[src/rtl/graphics_pkg.sv]
// Shared definitions for the graphics_anim pixel generator.
//   PIX_W          : width of pix_x / pix_y / robot_x
//   COL_*          : 3-bit RGB colour constants
//   robot_state_t  : movement state of the robot sprite
package graphics_pkg;
  localparam int PIX_W = 10;

  localparam logic [2:0] COL_BLACK = 3'b000;
  localparam logic [2:0] COL_BG    = 3'b110;
  localparam logic [2:0] COL_WALL  = 3'b001;
  localparam logic [2:0] COL_ROBOT = 3'b100;

  typedef enum logic [1:0] {IDLE, RIGHT, LEFT} robot_state_t;
endpackage

[src/rtl/graphics_anim_robot_mover.sv]
// robot_mover: horizontal position FSM for the robot sprite.
// The robot sweeps between L and XMAX, bouncing at each end, and advances
// only on cycles where frame_tick and run are both high.
// Ports:
//   clk, reset  : clock, asynchronous active-high reset
//   frame_tick  : one-clk pulse per frame
//   run         : enables motion
//   robot_x     : left edge of the sprite
import graphics_pkg::*;

module robot_mover #(
  parameter int L       = 41,
  parameter int XMAX    = 494,
  parameter int ROBOT_V = 2
) (
  input  logic             clk,
  input  logic             reset,
  input  logic             frame_tick,
  input  logic             run,
  output logic [PIX_W-1:0] robot_x
);
  localparam logic [PIX_W-1:0] L_X    = PIX_W'(L);
  localparam logic [PIX_W-1:0] V_X    = PIX_W'(ROBOT_V);
  localparam logic [PIX_W-1:0] XMAX_X = PIX_W'(XMAX);
  localparam logic [PIX_W:0]   V11    = (PIX_W+1)'(ROBOT_V);
  localparam logic [PIX_W:0]   L11    = (PIX_W+1)'(L);
  localparam logic [PIX_W:0]   XMAX11 = (PIX_W+1)'(XMAX);

  robot_state_t     state, state_next;
  logic [PIX_W-1:0] x_next;
  logic [PIX_W:0]   x_up;

  // One extra bit so the bound comparison can never wrap.
  assign x_up = {1'b0, robot_x} + V11;

  always_ff @(posedge clk or posedge reset) begin
    if (reset) begin
      state   <= IDLE;
      robot_x <= L_X;
    end else begin
      state   <= state_next;
      robot_x <= x_next;
    end
  end

  always_comb begin
    state_next = state;
    x_next     = robot_x;
    if (frame_tick && run) begin
      case (state)
        IDLE: state_next = RIGHT;
        RIGHT: begin
          if (x_up > XMAX11) begin
            x_next     = XMAX_X;
            state_next = LEFT;
          end else begin
            x_next = x_up[PIX_W-1:0];
          end
        end
        LEFT: begin
          if ({1'b0, robot_x} < L11 + V11) begin
            x_next     = L_X;
            state_next = RIGHT;
          end else begin
            x_next = robot_x - V_X;
          end
        end
        default: state_next = IDLE;
      endcase
    end
  end
endmodule

[src/rtl/graphics_anim.sv]
// graphics_anim: VGA pixel generator drawing N_WALLS wall columns over a
// yellow background plus a red robot sprite bouncing between the first and
// last wall.
// Ports:
//   clk, reset         : clock, asynchronous active-high reset
//   video_on           : high in the visible region
//   pix_x, pix_y       : current pixel from the sync generator
//   run                : enables robot motion
//   graph_rgb          : registered colour (1 clk latency)
//   frame_tick         : one-clk pulse at the start of line MAX_Y
import graphics_pkg::*;

module graphics_anim #(
  parameter int MAX_X      = 640,
  parameter int MAX_Y      = 480,
  parameter int N_WALLS    = 4,
  parameter int WALL_X0    = 30,
  parameter int WALL_W     = 10,
  parameter int WALL_PITCH = 160,
  parameter int ROBOT_SIZE = 16,
  parameter int ROBOT_Y    = 232,
  parameter int ROBOT_V    = 2
) (
  input  logic             clk,
  input  logic             reset,
  input  logic             video_on,
  input  logic [PIX_W-1:0] pix_x,
  input  logic [PIX_W-1:0] pix_y,
  input  logic             run,
  output logic [2:0]       graph_rgb,
  output logic             frame_tick
);
  localparam int L    = WALL_X0 + WALL_W + 1;
  localparam int R    = WALL_X0 + (N_WALLS - 1) * WALL_PITCH - 1;
  localparam int XMAX = R - ROBOT_SIZE + 1;

  logic             cond, cond_d;
  logic [PIX_W-1:0] robot_x;
  logic             wall_hit, robot_hit;
  logic [2:0]       rgb_next;
  int               px, py, rx;

  // Edge-detect the frame condition so a slow pixel clock that holds
  // (0, MAX_Y) for several clk cycles still yields a single pulse.
  assign cond = (pix_y == PIX_W'(MAX_Y)) && (pix_x == '0);

  always_ff @(posedge clk or posedge reset) begin
    if (reset) begin
      cond_d     <= 1'b0;
      frame_tick <= 1'b0;
    end else begin
      cond_d     <= cond;
      frame_tick <= cond & ~cond_d;
    end
  end

  robot_mover #(
    .L       (L),
    .XMAX    (XMAX),
    .ROBOT_V (ROBOT_V)
  ) u_mover (
    .clk        (clk),
    .reset      (reset),
    .frame_tick (frame_tick),
    .run        (run),
    .robot_x    (robot_x)
  );

  always_comb begin
    px        = int'(pix_x);
    py        = int'(pix_y);
    rx        = int'(robot_x);
    wall_hit  = 1'b0;
    robot_hit = 1'b0;
    if (px < MAX_X && py < MAX_Y) begin
      for (int k = 0; k < N_WALLS; k++) begin
        if (px >= WALL_X0 + k * WALL_PITCH &&
            px <= WALL_X0 + k * WALL_PITCH + WALL_W)
          wall_hit = 1'b1;
      end
      robot_hit = (px >= rx) && (px <= rx + ROBOT_SIZE - 1) &&
                  (py >= ROBOT_Y) && (py <= ROBOT_Y + ROBOT_SIZE - 1);
    end
    if (!video_on)      rgb_next = COL_BLACK;
    else if (robot_hit) rgb_next = COL_ROBOT;
    else if (wall_hit)  rgb_next = COL_WALL;
    else                rgb_next = COL_BG;
  end

  // Output register stage
  always_ff @(posedge clk or posedge reset) begin
    if (reset) graph_rgb <= COL_BLACK;
    else       graph_rgb <= rgb_next;
  end
endmodule

[config.mk]
export PLATFORM = asap7
export DESIGN_NAME = graphics_anim
export DESIGN_NICKNAME = d
export VERILOG_FILES = /design/src/rtl/graphics_pkg.sv /design/src/rtl/graphics_anim_robot_mover.sv /design/src/rtl/graphics_anim.sv
export SDC_FILE = /design/constraint.sdc
export NUM_CORES = 1
export LEC_CHECK = 0
export ABC_AREA = 1
export BUFFER_PORTS_ARGS = -buffer_cell BUFx3_ASAP7_75t_R
export CORE_MARGIN = 1.5
export CORE_UTILIZATION = 45
export CORNER = BC
export CTS_CLUSTER_DIAMETER = 15
export DETAILED_ROUTE_END_ITERATION = 7
export GPL_TIMING_DRIVEN = 0
export PLACE_DENSITY_LB_ADDON = 0.12
export SETUP_SLACK_MARGIN = 40.0
export SYNTH_ARGS = -nofsm -noshare
export SYNTH_HDL_FRONTEND = slang
export SYNTH_SLANG_ARGS = --single-unit
[constraint.sdc]
# times in ps, capacitances in fF
create_clock -name clk -period 220 [get_ports clk]
set_input_delay 0 -clock clk [delete_from_list [all_inputs] [get_ports clk]]
set_output_delay 0 -clock clk [all_outputs]
set_load 5 [all_outputs]
After elaboration in Yosys (flattened, before gate mapping)
Cells that the tools add are included.

storage, ports and cells
  flip-flop bits (word level) = 17
  bits of input ports = 24
  output and inout port bits = 4
  logic and storage cells = 62

operators by class
  magnitude comparators = 16
  add/sub/neg operators = 4
  equal/unequal tests = 5
  reductions and logical operators = 15
  multiplexer cells = 15
  bitwise operators = 2

operator list
  operator                                                                              number
  10-bit by 8-bit greater-or-equal comparator with 1-bit output, second input constant  2
  10-bit by 9-bit greater-or-equal comparator with 1-bit output, second input constant  2
  10-bit by 8-bit less-or-equal comparator with 1-bit output, second input constant     2
  10-bit 2-to-1 mux                                                                     2
  10-bit case mux with 2 select lines                                                   1
  11-bit by 12-bit less-or-equal comparator with 1-bit output                           1
  11-bit by 1-bit subtractor with 12-bit output, second input constant                  1
  10-bit by 2-bit adder with 11-bit output, second input constant                       1
  10-bit by 5-bit adder with 11-bit output, second input constant                       1
  11-bit by 9-bit > comparator with 1-bit output, second input constant                 1
  10-bit by 9-bit equality test with 1-bit output, second input constant                1
  10-bit greater-or-equal comparator                                                    1
  10-bit by 5-bit greater-or-equal comparator with 1-bit output, second input constant  1
  10-bit less-or-equal comparator, second input constant                                1
  10-bit by 6-bit less-or-equal comparator with 1-bit output, second input constant     1
  10-bit by 9-bit less-or-equal comparator with 1-bit output, second input constant     1
  1-bit logical AND                                                                     10
  10-bit logical NOT                                                                    1
  10-bit less-than comparator, second input constant                                    1
  10-bit by 6-bit less-than comparator with 1-bit output, second input constant         1
  10-bit by 9-bit less-than comparator with 1-bit output, second input constant         1
  10-bit by 2-bit subtractor with 10-bit output, second input constant                  1
  3-bit 2-to-1 mux                                                                      3
  1-bit 2-to-1 mux                                                                      6
  11 further kinds                                                                      13

Logic depth before layout (Yosys ltp)
Gate-level depths: netlist of run 1.

  word-level depth = 10
  mapped depth = 14
  depth with buffers taken out = 13

Hierarchy
Synthesis of run 1 repeated with hierarchy kept, for this count alone.

unflattened totals
  cell total of the unflattened synthesis = 345
  area, all modules = 38.447 um^2

by module, submodules not included
  module         area an instance (um^2)  cells each  seq. area each (um^2)  times used
  graphics_anim  20.543                   202         1.895                  1
  robot_mover    17.904                   143         4.549                  1

Least setup slack after synthesis of run 1
OpenSTA, ideal clock, no wires.

  path kind = register -> register
  start point = register u_mover.robot_x[1]
  end point = register graph_rgb[1]
  cell stages (with the launch flop) = 14
  setup time = 14.5 ps
  arrival time = 238.5 ps
  required time = 205.5 ps
  setup slack = -33.0 ps
  buffers on the path = 1
  period minus slack after synthesis = 253.0 ps
  cell sequence = DFFASRHQNx1 BUFx6f NAND2x2 OAI21x1 NOR2x2 INVx3 OAI21x1 OAI21x1 OAI21x1 INVx2 OAI21x1 OAI21x1 NAND2x1 AND2x4

between the ends
  word-level cells in the longest chain between the ends = 9
  elaborated cells on any way between the ends = 10
  those cells by class = 2 x add/sub; 2 x order compare; 3 x mux; 3 x reduce/logical

RTL lines
  element                                                      line                             text
  start, declared                                              graphics_anim_robot_mover.sv:20  output logic [PIX_W-1:0] robot_x
  start signal, assigned                                       graphics_anim_robot_mover.sv:42  robot_x <= x_next;
  10-bit by 5-bit adder with 11-bit output                     graphics_anim.sv:81              robot_hit = (px >= rx) && (px <= rx + ROBOT_SIZE - 1) &&
  11-bit by 1-bit subtractor with 12-bit output                graphics_anim.sv:81
  11-bit by 12-bit less-or-equal comparator with 1-bit output  graphics_anim.sv:81
  1-bit logical AND (*) (2 in series)                          graphics_anim.sv:81
  1-bit logical AND (*)                                        graphics_anim.sv:82              (py >= ROBOT_Y) && (py <= ROBOT_Y + ROBOT_SIZE - 1);
  1-bit 2-to-1 mux (*)                                         graphics_anim.sv:75              if (px < MAX_X && py < MAX_Y) begin
  3-bit 2-to-1 mux (*)                                         graphics_anim.sv:85              else if (robot_hit) rgb_next = COL_ROBOT;
  3-bit 2-to-1 mux (*)                                         graphics_anim.sv:84              if (!video_on) rgb_next = COL_BLACK;
  named net rgb_next[1]                                        graphics_anim.sv:40              logic [2:0] rgb_next;
  end signal, assigned                                         graphics_anim.sv:93              else graph_rgb <= rgb_next;
  end, declared                                                graphics_anim.sv:30              output logic [2:0] graph_rgb,

The timed path passes the listed nets; every way through them passes the cells marked *.
A chain may end at the register's enable or synchronous reset.

Worst setup path after layout of run 1
  start point = register u_mover.robot_x[4]
  end point = register graph_rgb[1]

Same word-level chain as after synthesis.

==> reports/metrics.yaml, run 1 <==
tns_ps: -212
holdPathStages: 5
grtUsagem2_pct: 16.1
drt_iter0_drc: 54
grt_pass1_wl_um: 1400
endpoint_kind: "flip-flop"
rrSetupSlack_ps: -27
synth_ff_type: "DFFASRHQNx1"
clockBufferDepth: 2
tightest_slew_ps: 113
io_pins: 28
drive_gt1_share_pct: 40.6
synth_comb_area_leader: "simple AND/OR/NAND/NOR gates"
diodes: 0
fin_ws_ps: -27.5
rows: 33
fin_cells: 519
cts_tree: "built"
clock-root-buffer: "BUFx2"
grt_max_degree: 18
area_delta_synth_final_pct: 35.1
vias_per_cell: 6.13
grt_util_m3_pct: 15.1
whs_ps: 3.19
h-tree-depth: 1
setup_violations: 13
wl_m3_um: 427
hold_path.class: "in -> reg"
clock_latency_ps: 34
synth.ff_latch_count: 17
dp_hpwl_um: 629
fin_skew_ps: 3.40
dr_total_vias: 3180
rsz0062_at_grt: "true"
hold_violations: 0
cp.arrival_ps: 270
path_class: "reg -> reg"
dr.pass1.iters: 2
cts_sinks: 17
status: "complete, but fails checks"
violations: "setup timing"
p_leak_uw: 0.0376
path_clk_slew_ps: 24
synthSimpleGateAreaFrac_pct: 38.9
hold_end: "graph_rgb[2]"
synth_adder_area_share_pct: 0.353
io_buffer_count: 22
max_slew_margin_pct: 64.8
drc: 0
drt_wl_total_um: 835
maxSlewViolCount: 0
rr_startpoint: "u_mover.robot_x[4]"
nNetsFinal: 478
timing.rr.end: "graph_rgb[1]"
maxClockFrequency_mhz: 4040
cap_violations: 0
async_flop_share_pct: 100
ant_nets: 0
place_congestion: 0.545
gr-total-overflow: 0
die_w_um: 12.1
grtUsageTotal_pct: 7.01
synth_cells: 340
dieArea_um2: 146
synth_xor_area_share_pct: 5.17
reg2regPathDepth: 13
synth_compound_area_share_pct: 27.4
grt_pass1_vias: 3017
vdd.ir_drop.worst_mv: 3.26
core_area_um2: 80.8
wl_m2_um: 334
use_m4_pct: 1.61
yosysSeqAreaShare_pct: 17.3
crit_required_ps: 242
synth_most_common_cell: "INVx1"
gr-max-usage-layer: "M2"
synth_area_leaders: "DFFASRHQNx1, NAND2x1, OAI21x1"
routedWlPerCell_um: 1.61
synth_area_um2: 37.2
ys_types: 37
start_util_pct: 46.0
syn_area_per_cell_um2: 0.109
critPathMaxFanout: 6
cp-start-kind: "flip-flop"
synth.yosys.warnings: 1
yosys.area.top_type: "DFFASRHQNx1"
dr_wl_m4_um: 64
synth_common_cells: "INVx1, NAND2x1, NOR2x1"
place_inst: 444
die_h_um: 12.1
yosysTopAreaCellShare_pct: 17.3
power.density_nw_per_um2: 5080
total_power_uw: 255
finalCriticalPeriod_ps: 247
cts_buffers: 3
finalCritPeriodShare_pct: 112
min_from: "video_on"
-- cells in the final DEF (no fill, tap or decap), types with 10 or more instances in the layout --
cell	Yosys	final
BUFx3	2	74
INVx1	60	52
NAND2x1	40	33
NOR2x1	37	32
OAI21x1	28	28
AOI21x1	21	21
BUFx2	9	20
AO21x1	19	19
AND2x2	18	17
DFFASRHQNx1	17	17
TIEHIx1	1	17
BUFx6f	1	13
NAND3x1	14	13
AND3x1	12	12
XOR2x2	12	12
NAND2x2	3	10
-- report_power, final --
group / internal (µW) / switching, µW / total [µW] / leakage [µW]
logic: 36.0 / 49.6 / 85.7 / 0.0353
registers: 81.9 / 0.275 / 82.1 / 0.00194
clock network: 49.1 / 38.5 / 87.6 / 0.000359
-- metrics by stage --
stage / util, % / area (µm²) / worst slack [ps]
final: 62.2 / 50.3 / -27.5
after global routing: 62.2 / 50.3 / -36.9
after CTS: 60.6 / 49.0 / -25.5
after detailed placement: 51.7 / 41.8 / -52.5
after global placement: 51.7 / 41.8 / -50.0
after floorplan: - / 37.9 / -32.1
-- metal layers --
metal  vias to the layer above  share of wire, %
M3                         149                51
M6                           0                 0
M1                        1308                 -
M2                        1716                40
M7                           -                 0
M4                           7               7.7
M5                           0              0.96
-- what timing repair did --
item / CTS / global route
hold endpoints to repair: 19 / 0
hold buffers: 9 / 0
pin swaps: 38 / 32
setup buffers: 50 / 12
gates resized for setup: 40 / 4
endpoints found under the setup margin: 15 / 15
-- flip-flops by register name, summed over array words and instances, names as in the netlist --
| register | count |
|---|---|
| u_mover.state | 2 |
| frame_tick | 1 |
| graph_rgb | 3 |
| cond_d | 1 |
| u_mover.robot_x | 10 |
-- final cells by class --
cell class / count / area, µm²
buffer: 13 / 1.25
clock buffer: 4 / 0.452
timing repair buffer: 93 / 8.59
sequential: 17 / 6.44
inverter: 64 / 3.06
tie: 17 / 0.744
tap: 66 / 1.92
fill: 475 / 30.6
multi-input combinational: 245 / 27.8
-- logic make-up (layout without fill, tap and decap cells) --
| logic type | Yosys count | after routing |
|---|---|---|
| flops | 17 | 17 |
| fa+ha+maj | 1 | 1 |
| other cells | 1 | 17 |
| compound gates | 89 | 89 |
| xor+xnor | 12 | 12 |
| buf+inv | 77 | 174 |
| simple gates | 143 | 143 |
-- critical path: stages, from the launching register on --
cell and delay [ps]:
DFFASRHQNx1 45, BUFx6f 18, NOR2x2 15, OAI21x1 23, BUFx6f 22, BUFx4f 14, NAND3x1 9, NAND2x1 9
NOR2x1 14, AOI21x1 12, OAI21x1 12, OAI21x1 10, NAND2x1 15, AND2x4 15
-- worst max path at each step --
stage / from / endpoint / slack [ps] / cells after the start
global route: u_mover.robot_x[1] / graph_rgb[1] / -37 / 13
finish: u_mover.robot_x[4] / graph_rgb[1] / -27 / 13
detailed placement: u_mover.robot_x[1] / graph_rgb[1] / -53 / 12
floorplan: u_mover.robot_x[1] / graph_rgb[1] / -32 / 12
CTS: u_mover.robot_x[0] / graph_rgb[1] / -26 / 12
global placement: u_mover.robot_x[1] / graph_rgb[1] / -50 / 12
Power figures use the tool's default switching activity.
==> run 2, diff against run 1 <==
Settings changed: CORE_UTILIZATION 45 to 35.
Clock period 220 ps to 270 ps, I/O delays scaled along.
==> reports/metrics.yaml, run 2 (same netlist as run 1, synthesis figures left out) <==
dr.pass1.iters: 4  # +2
grt_pass1_wl_um: 1390  # -0.71%
io_pins: 28  # unchanged
nNetsFinal: 460  # -3.8%
path_clk_slew_ps: 23  # about the same
reg_top3: "u_mover.robot_x x10, graph_rgb x3, u_mover.state x2"
die_w_um: 13.3  # +10%
fin_skew_ps: 3.25  # -0.148 ps
cp_common_cell: "NAND2x1"
endpoint_kind: "flip-flop"
worst_path_largest_cell_delay_ps: 54  # +10 ps
dieArea_um2: 177  # +21%
cap_violations: 0  # unchanged
critPathMaxFanout: 5  # -1
drc: 0  # unchanged
clockBufferDepth: 2  # unchanged
clock-root-buffer: "BUFx2"
io_buffer_count: 22  # unchanged
setup_violations: 0  # -13
largest_reg_flops: 10  # unchanged
rrSetupSlack_ps: 19  # +47 ps
drt_wl_total_um: 841  # +0.72%
path_cells: "NAND2x2 > OAI21x1 > BUFx3 > NAND3x1 > NAND2x1 > NAND2x1 > NOR2x1 > NAND3x1 > OAI21x1 > NAND2x1 > AND2x4"
rows: 37  # +12%
core_area_um2: 102  # +27%
cp.arrival_ps: 272  # +2 ps
dpl-instance-area_um2: 42.0  # +0.56%
place_congestion: 0.554  # +1.6%
timing.rr.end: "graph_rgb[1]"
h-tree-depth: 1  # unchanged
vdd.ir_drop.worst_mv: 2.48  # -24%
fin_util_pct: 47.4  # -15 points
gr-total-overflow: 0  # unchanged
drt_iter0_drc: 20  # -63%
start_util_pct: 36.3  # -9.7 points
cts_tree: "built"
max_slew_margin_pct: 63.9  # -0.93 points
finalCriticalPeriod_ps: 251  # +3.10 ps
power.density_nw_per_um2: 4240  # -16%
cp-start-kind: "flip-flop"
final_cell_mix: "BUFx3, INVx1, NOR2x1, NAND2x1, OAI21x1"
cts_buffers: 3  # unchanged
die_h_um: 13.3  # +10%
hold_path.class: "in -> async"
violations: "hold timing"
diodes: 0  # unchanged
finalCritPeriodShare_pct: 92.8  # -20 points
area_delta_synth_final_pct: 30.5
clock_latency_ps: 33  # about the same
drive_gt1_share_pct: 36.8  # -3.8 points
mostFrequentLayoutCell: "BUFx3"
rr_startpoint: "u_mover.robot_x[0]"
grt_pass1_vias: 2925  # -3.0%
whs_ps: -0.537  # -3.73 ps
num-fill-cells: 602  # +27%
hold_violations: 1  # +1
preCtsSetupSlack_ps: -4.93  # +47.6 ps
tightest_slew_ps: 116  # +2.96 ps
path_class: "reg -> reg"
fin_ws_ps: 19.4  # +46.9 ps
regMostFlops: "u_mover.robot_x"
reg2regPathDepth: 11  # -2
grtUsageTotal_pct: 5.81  # -1.2 points
fin_area_um2: 48.6  # -3.4%
cts_sinks: 17  # unchanged
status: "complete, but fails checks"
maxSlewViolCount: 0  # unchanged
dp_hpwl_um: 673  # +6.9%
ant_nets: 0  # unchanged
rsz0062_at_grt: "true"
maxClockFrequency_mhz: 3990  # -1.2%
routedWlPerCell_um: 1.65  # +2.7%
dr_total_vias: 3096  # -2.6%
crit_required_ps: 292  # +49 ps
vias_per_cell: 6.08  # -0.73%
crit_start: "u_mover.robot_x[0]"
grt_max_degree: 18  # unchanged
p_leak_uw: 0.0354  # -6.1%
slowest_stage: "DFFASRHQNx1"
## run 2: cell count changes in the layout (fill, tap and decap cells not counted), moves of 2 or more
| cell | before | now |
|---|---|---|
| INVx1 | 52 | 54 |
| BUFx3 | 74 | 57 |
| NOR2x1 | 32 | 34 |
| BUFx4f | 2 | 0 |
| NOR2x2 | 8 | 6 |
| INVx3 | 4 | 2 |
## run 2: where the power goes
group | leakage, µW | switching [µW] | internal [µW] | total [µW]
logic | 0.0331 | 40.3 | 28.6 | 68.9
clock network | 0.000359 | 30.3 | 39.9 | 70.2
registers | 0.00194 | 0.236 | 66.7 | 66.9
total | 0.0354 | 70.8 | 135 | 206
## run 2: final cells by class
type / count / area (µm²) / area share [%]
inverter: 64 / 3.00 / 6.18
tap: 74 / 2.16 / 4.44
sequential: 17 / 6.44 / 13.3
timing repair buffer: 75 / 7.03 / 14.5
clock buffer: 4 / 0.452 / 0.931
buffer: 13 / 1.24 / 2.55
tie: 17 / 0.744 / 1.53
multi-input combinational: 245 / 27.5 / 56.6
## run 2: layer usage
layer  up-vias  track usage (%)  wire [µm]
M7           -                0          0
M6           0                0          0
M5           0            0.479          6
M4           4             1.29         45
M3          86             12.0        411
M2        1733             14.2        378
M1        1273                -          -
## run 2: metrics by stage
| stage | TNS [ps] | power, µW | hold slack [ps] | std cells |
|---|---|---|---|---|
| 6_report | 0 | 206 | -0.537 | 509 |
| 5_1_grt | 0 | 215 | 2.54 | 509 |
| 4_1_cts | 0 | 208 | 0.241 | 503 |
| 3_5_place_dp | -4.93 | 134 | 17.7 | 452 |
| 3_3_place_gp | -3.26 | 134 | 18.0 | 452 |
| 2_1_floorplan | 0 | 118 | 5.09 | 356 |
## run 2: worst max path at each step
stage                              end
after CTS                 graph_rgb[1]
final                     graph_rgb[1]
after floorplan           graph_rgb[1]
after global placement    graph_rgb[1]
after global routing      graph_rgb[1]
after detailed placement  graph_rgb[1]
## run 2: timing repair
item	in CTS	in global routing
hold endpoints to repair	19	0
pin swaps	34	20
setup buffers	39	6
setup endpoints to repair	14	12
hold buffers	8	0
gates resized for setup	22	8
## run 2: critical path, delay by kind of cell, from the launching register on
| family | cells | cell delay (ps) |
|---|---|---|
| DFF | 1 | 54 |
| AOI/OAI and AO/OA | 2 | 35 |
| and+or+nand+nor | 8 | 125 |
| buffers and inverters | 1 | 21 |
==> run 3, diff against run 2 <==
Settings changed: ABC_AREA 1 to not set.
==> reports/metrics.yaml, run 3 <==
status: "finished, final reports clean"
synthSimpleGateAreaFrac_pct: 26.4  # -13 points
routedWlPerCell_um: 1.78  # +8.0%
finalCritPeriodShare_pct: 85.2  # -7.6 points
synth_adder_area_share_pct: 3.33  # +3.0 points
swShare_pct: 34.3  # -0.041 points
finalCriticalPeriod_ps: 230  # -20.6 ps
tightest_slew_ps: 116  # +0.747 ps
path_cells: "AND4x1 > BUFx6f > OR3x1 > MAJx2 > AO21x1 > AND5x1 > AO211x2 > AO32x1"
crit_required_ps: 291  # about the same
cts_tree: "built"
dr.pass1.iters: 4  # unchanged
reg2regPathDepth: 8  # -3
clockBufferDepth: 2  # unchanged
start_util_pct: 36.4  # +0.052 points
rr_startpoint: "u_mover.robot_x[1]"
nNetsFinal: 364  # -21%
path_clk_slew_ps: 23  # about the same
synth_comb_area_leader: "compound AO/OA/AOI/OAI gates"
endpoint_kind: "flip-flop"
maxSlewViolCount: 0  # unchanged
synth.yosys.warnings: 1  # unchanged
vdd.ir_drop.worst_mv: 1.98  # -20%
async_flop_share_pct: 100  # unchanged
die_h_um: 12.5  # -6.1%
power.density_nw_per_um2: 4510  # +6.2%
diodes: 0  # unchanged
h-tree-depth: 1  # unchanged
dr_total_vias: 2721  # -12%
cts_sinks: 17  # unchanged
setup_violations: 0  # unchanged
cp.arrival_ps: 251  # -22 ps
synth_xor_area_share_pct: 6.15  # +0.98 points
vias_per_cell: 6.69  # +9.9%
synth.ff_latch_count: 17  # unchanged
reg_top3: "u_mover.robot_x x10, graph_rgb x3, u_mover.state x2"
worst_path_largest_cell_delay_ps: 51  # -4 ps
hold_path.class: "in -> async"
cap_violations: 0  # unchanged
yosysSeqAreaShare_pct: 20.4  # +3.1 points
crit_family: "simple AND/OR/NAND/NOR gates"
drive_gt1_share_pct: 41.9  # +5.1 points
p_leak_uw: 0.0272  # -23%
drt_wl_total_um: 726  # -14%
io_buffer_count: 19  # -14%
tns_ps: 0  # unchanged
grt_pass1_wl_um: 1150  # -17%
rows: 34  # -8.1%
regMostFlops: "u_mover.robot_x"
core_area_um2: 86.8  # -15%
synth_area_leaders: "DFFASRHQNx1, AO21x1, OA21x2"
synth_compound_area_share_pct: 33.5  # +6.1 points
num-fill-cells: 508  # -16%
maxClockFrequency_mhz: 4350  # +9.0%
syn_area_per_cell_um2: 0.115  # +4.8%
dieArea_um2: 156  # -12%
io_pins: 28  # unchanged
wl_m3_um: 352  # -14%
pwr-share-comb_pct: 32.7  # -0.8 points
dp_hpwl_um: 570  # -15%
fin_skew_ps: 2.65  # -0.601 ps
synth_area_um2: 31.5  # -15%
power.switching_uw: 59.9  # -15%
die_w_um: 12.5  # -6.1%
max_slew_margin_pct: 63.6  # -0.23 points
drc: 0  # unchanged
mostFrequentLayoutCell: "BUFx3"
final_cell_mix: "BUFx3, INVx1, BUFx2"
synth_most_common_cell: "INVx1"
area_delta_synth_final_pct: 22.8
timing.rr.end: "graph_rgb[0]"
rrSetupSlack_ps: 40  # +21 ps
slowest_stage: "DFFASRHQNx1"
grtUsageTotal_pct: 5.70  # -0.11 points
gr-total-overflow: 0  # unchanged
ant_nets: 0  # unchanged
critPathBufInv: 1  # unchanged
critPathMaxFanout: 9  # +4
clock_latency_ps: 33  # about the same
wl_m2_um: 297  # -21%
cts_buffers: 3  # unchanged
pwr-share-clk_pct: 29.0  # -5.1 points
synth_common_cells: "INVx1, AO21x1, BUFx2"
drt_iter0_drc: 84  # +320%
cp-start-kind: "flip-flop"
total_power_uw: 175  # -15%
place_congestion: 0.555  # +0.23%
largest_reg_flops: 10  # unchanged
yosys.area.top_type: "DFFASRHQNx1"
rsz0062_at_grt: "true"
grt_pass1_vias: 2451  # -16%
ys_types: 36  # -2.7%
synth_cells: 275  # -19%
yosysTopAreaCellShare_pct: 20.4  # +3.1 points
hold_violations: 0  # -1
path_class: "reg -> reg"
whs_ps: 1.12  # +1.66 ps
clock-root-buffer: "BUFx2"
pwr-share-seq_pct: 38.3  # +5.8 points
synth_ff_type: "DFFASRHQNx1"
cell_internal_pwr_uw: 115  # -15%
dr_wl_m4_um: 53  # +18%
grt_max_degree: 18  # unchanged
-- run 3: cell count changes after synthesis, sizes merged, moves of 13 or more --
| cell | previous run | this run |
|---|---|---|
| INV | 64 | 30 |
| NOR2 | 40 | 6 |
| NAND2 | 43 | 11 |
| OAI21 | 28 | 12 |
| NAND3 | 14 | 0 |
| OR3 | 1 | 14 |
-- run 3: cell type report --
class	count	area [µm²]	share of cell area, %
Tap cell	68	1.98	5.12
Multi-Input combinational cell	203	22.0	56.7
Sequential cell	17	6.44	16.6
Tie cell	17	0.744	1.92
Buffer	24	2.13	5.50
Inverter	30	1.31	3.39
Clock buffer	4	0.292	0.753
Timing Repair Buffer	44	3.85	9.94
-- run 3: worst max-delay path by stage --
stage                             from                  to  depth (start not counted)
floorplan           u_mover.robot_x[2]        graph_rgb[0]                          8
global placement    u_mover.robot_x[6]  u_mover.robot_x[3]                          9
detailed placement  u_mover.robot_x[6]  u_mover.robot_x[3]                          9
CTS                 u_mover.robot_x[1]        graph_rgb[0]                          8
global route        u_mover.robot_x[1]        graph_rgb[1]                          8
finish              u_mover.robot_x[1]        graph_rgb[0]                          8
-- run 3: power groups by stage --
stage / Combinational, µW / Clock (µW) / Sequential [µW]
after floorplan: 41.9 / 0 / 69.1
after global placement: 54.3 / 0 / 69.1
after detailed placement: 54.5 / 0 / 69.1
after CTS: 56.8 / 52.4 / 66.9
after global routing: 59.9 / 55.4 / 67.0
final: 57.1 / 50.6 / 66.9
-- run 3: cells by family (layout without fill, tap and decap cells) --
logic type,count (synthesis),after routing
compound gates,93,93
simple gates,90,90
other cells,1,17
flops,17,17
xor+xnor,12,12
buf+inv,54,102
fa+ha+maj,8,8
-- run 3: what timing repair did --
action                                  CTS  global route
setup buffers                             8             9
hold buffers                              8             0
cloned                                    0             0
resized for setup                         8             4
pin swaps                                 4             7
endpoints found under the setup margin    7             6
endpoints found under the hold margin    20             0
-- run 3: metal layers --
layer	track usage, %	vias to the layer above	share of wire, %
M1	-	1097	-
M2	13.6	1485	41
M3	11.3	117	48
M4	1.33	22	7.3
M5	1.37	0	3.2
M6	0	0	0
M7	0	-	0
-- run 3: per-stage QoR --
step / setup slack, ps / cells / util, % / instance area [µm²]
3_5_place_dp: 29.9 / 378 / 41.4 / 35.9
4_1_cts: 40.2 / 398 / 43.5 / 37.7
2_1_floorplan: 42.9 / 291 / - / 32.2
3_3_place_gp: 30.1 / 378 / 41.4 / 35.9
6_report: 40.1 / 407 / 44.6 / 38.7
5_1_grt: 33.2 / 407 / 44.6 / 38.7
-- run 3: worst reg2reg max path: cells and delay by family (launching register included) --
| family | cells | stage delay, ps |
|---|---|---|
| DFF | 1 | 51 |
| adders and majority gates | 1 | 20 |
| and+or+nand+nor | 3 | 74 |
| buffers and inverters | 1 | 16 |
| AOI/OAI and AO/OA | 3 | 56 |
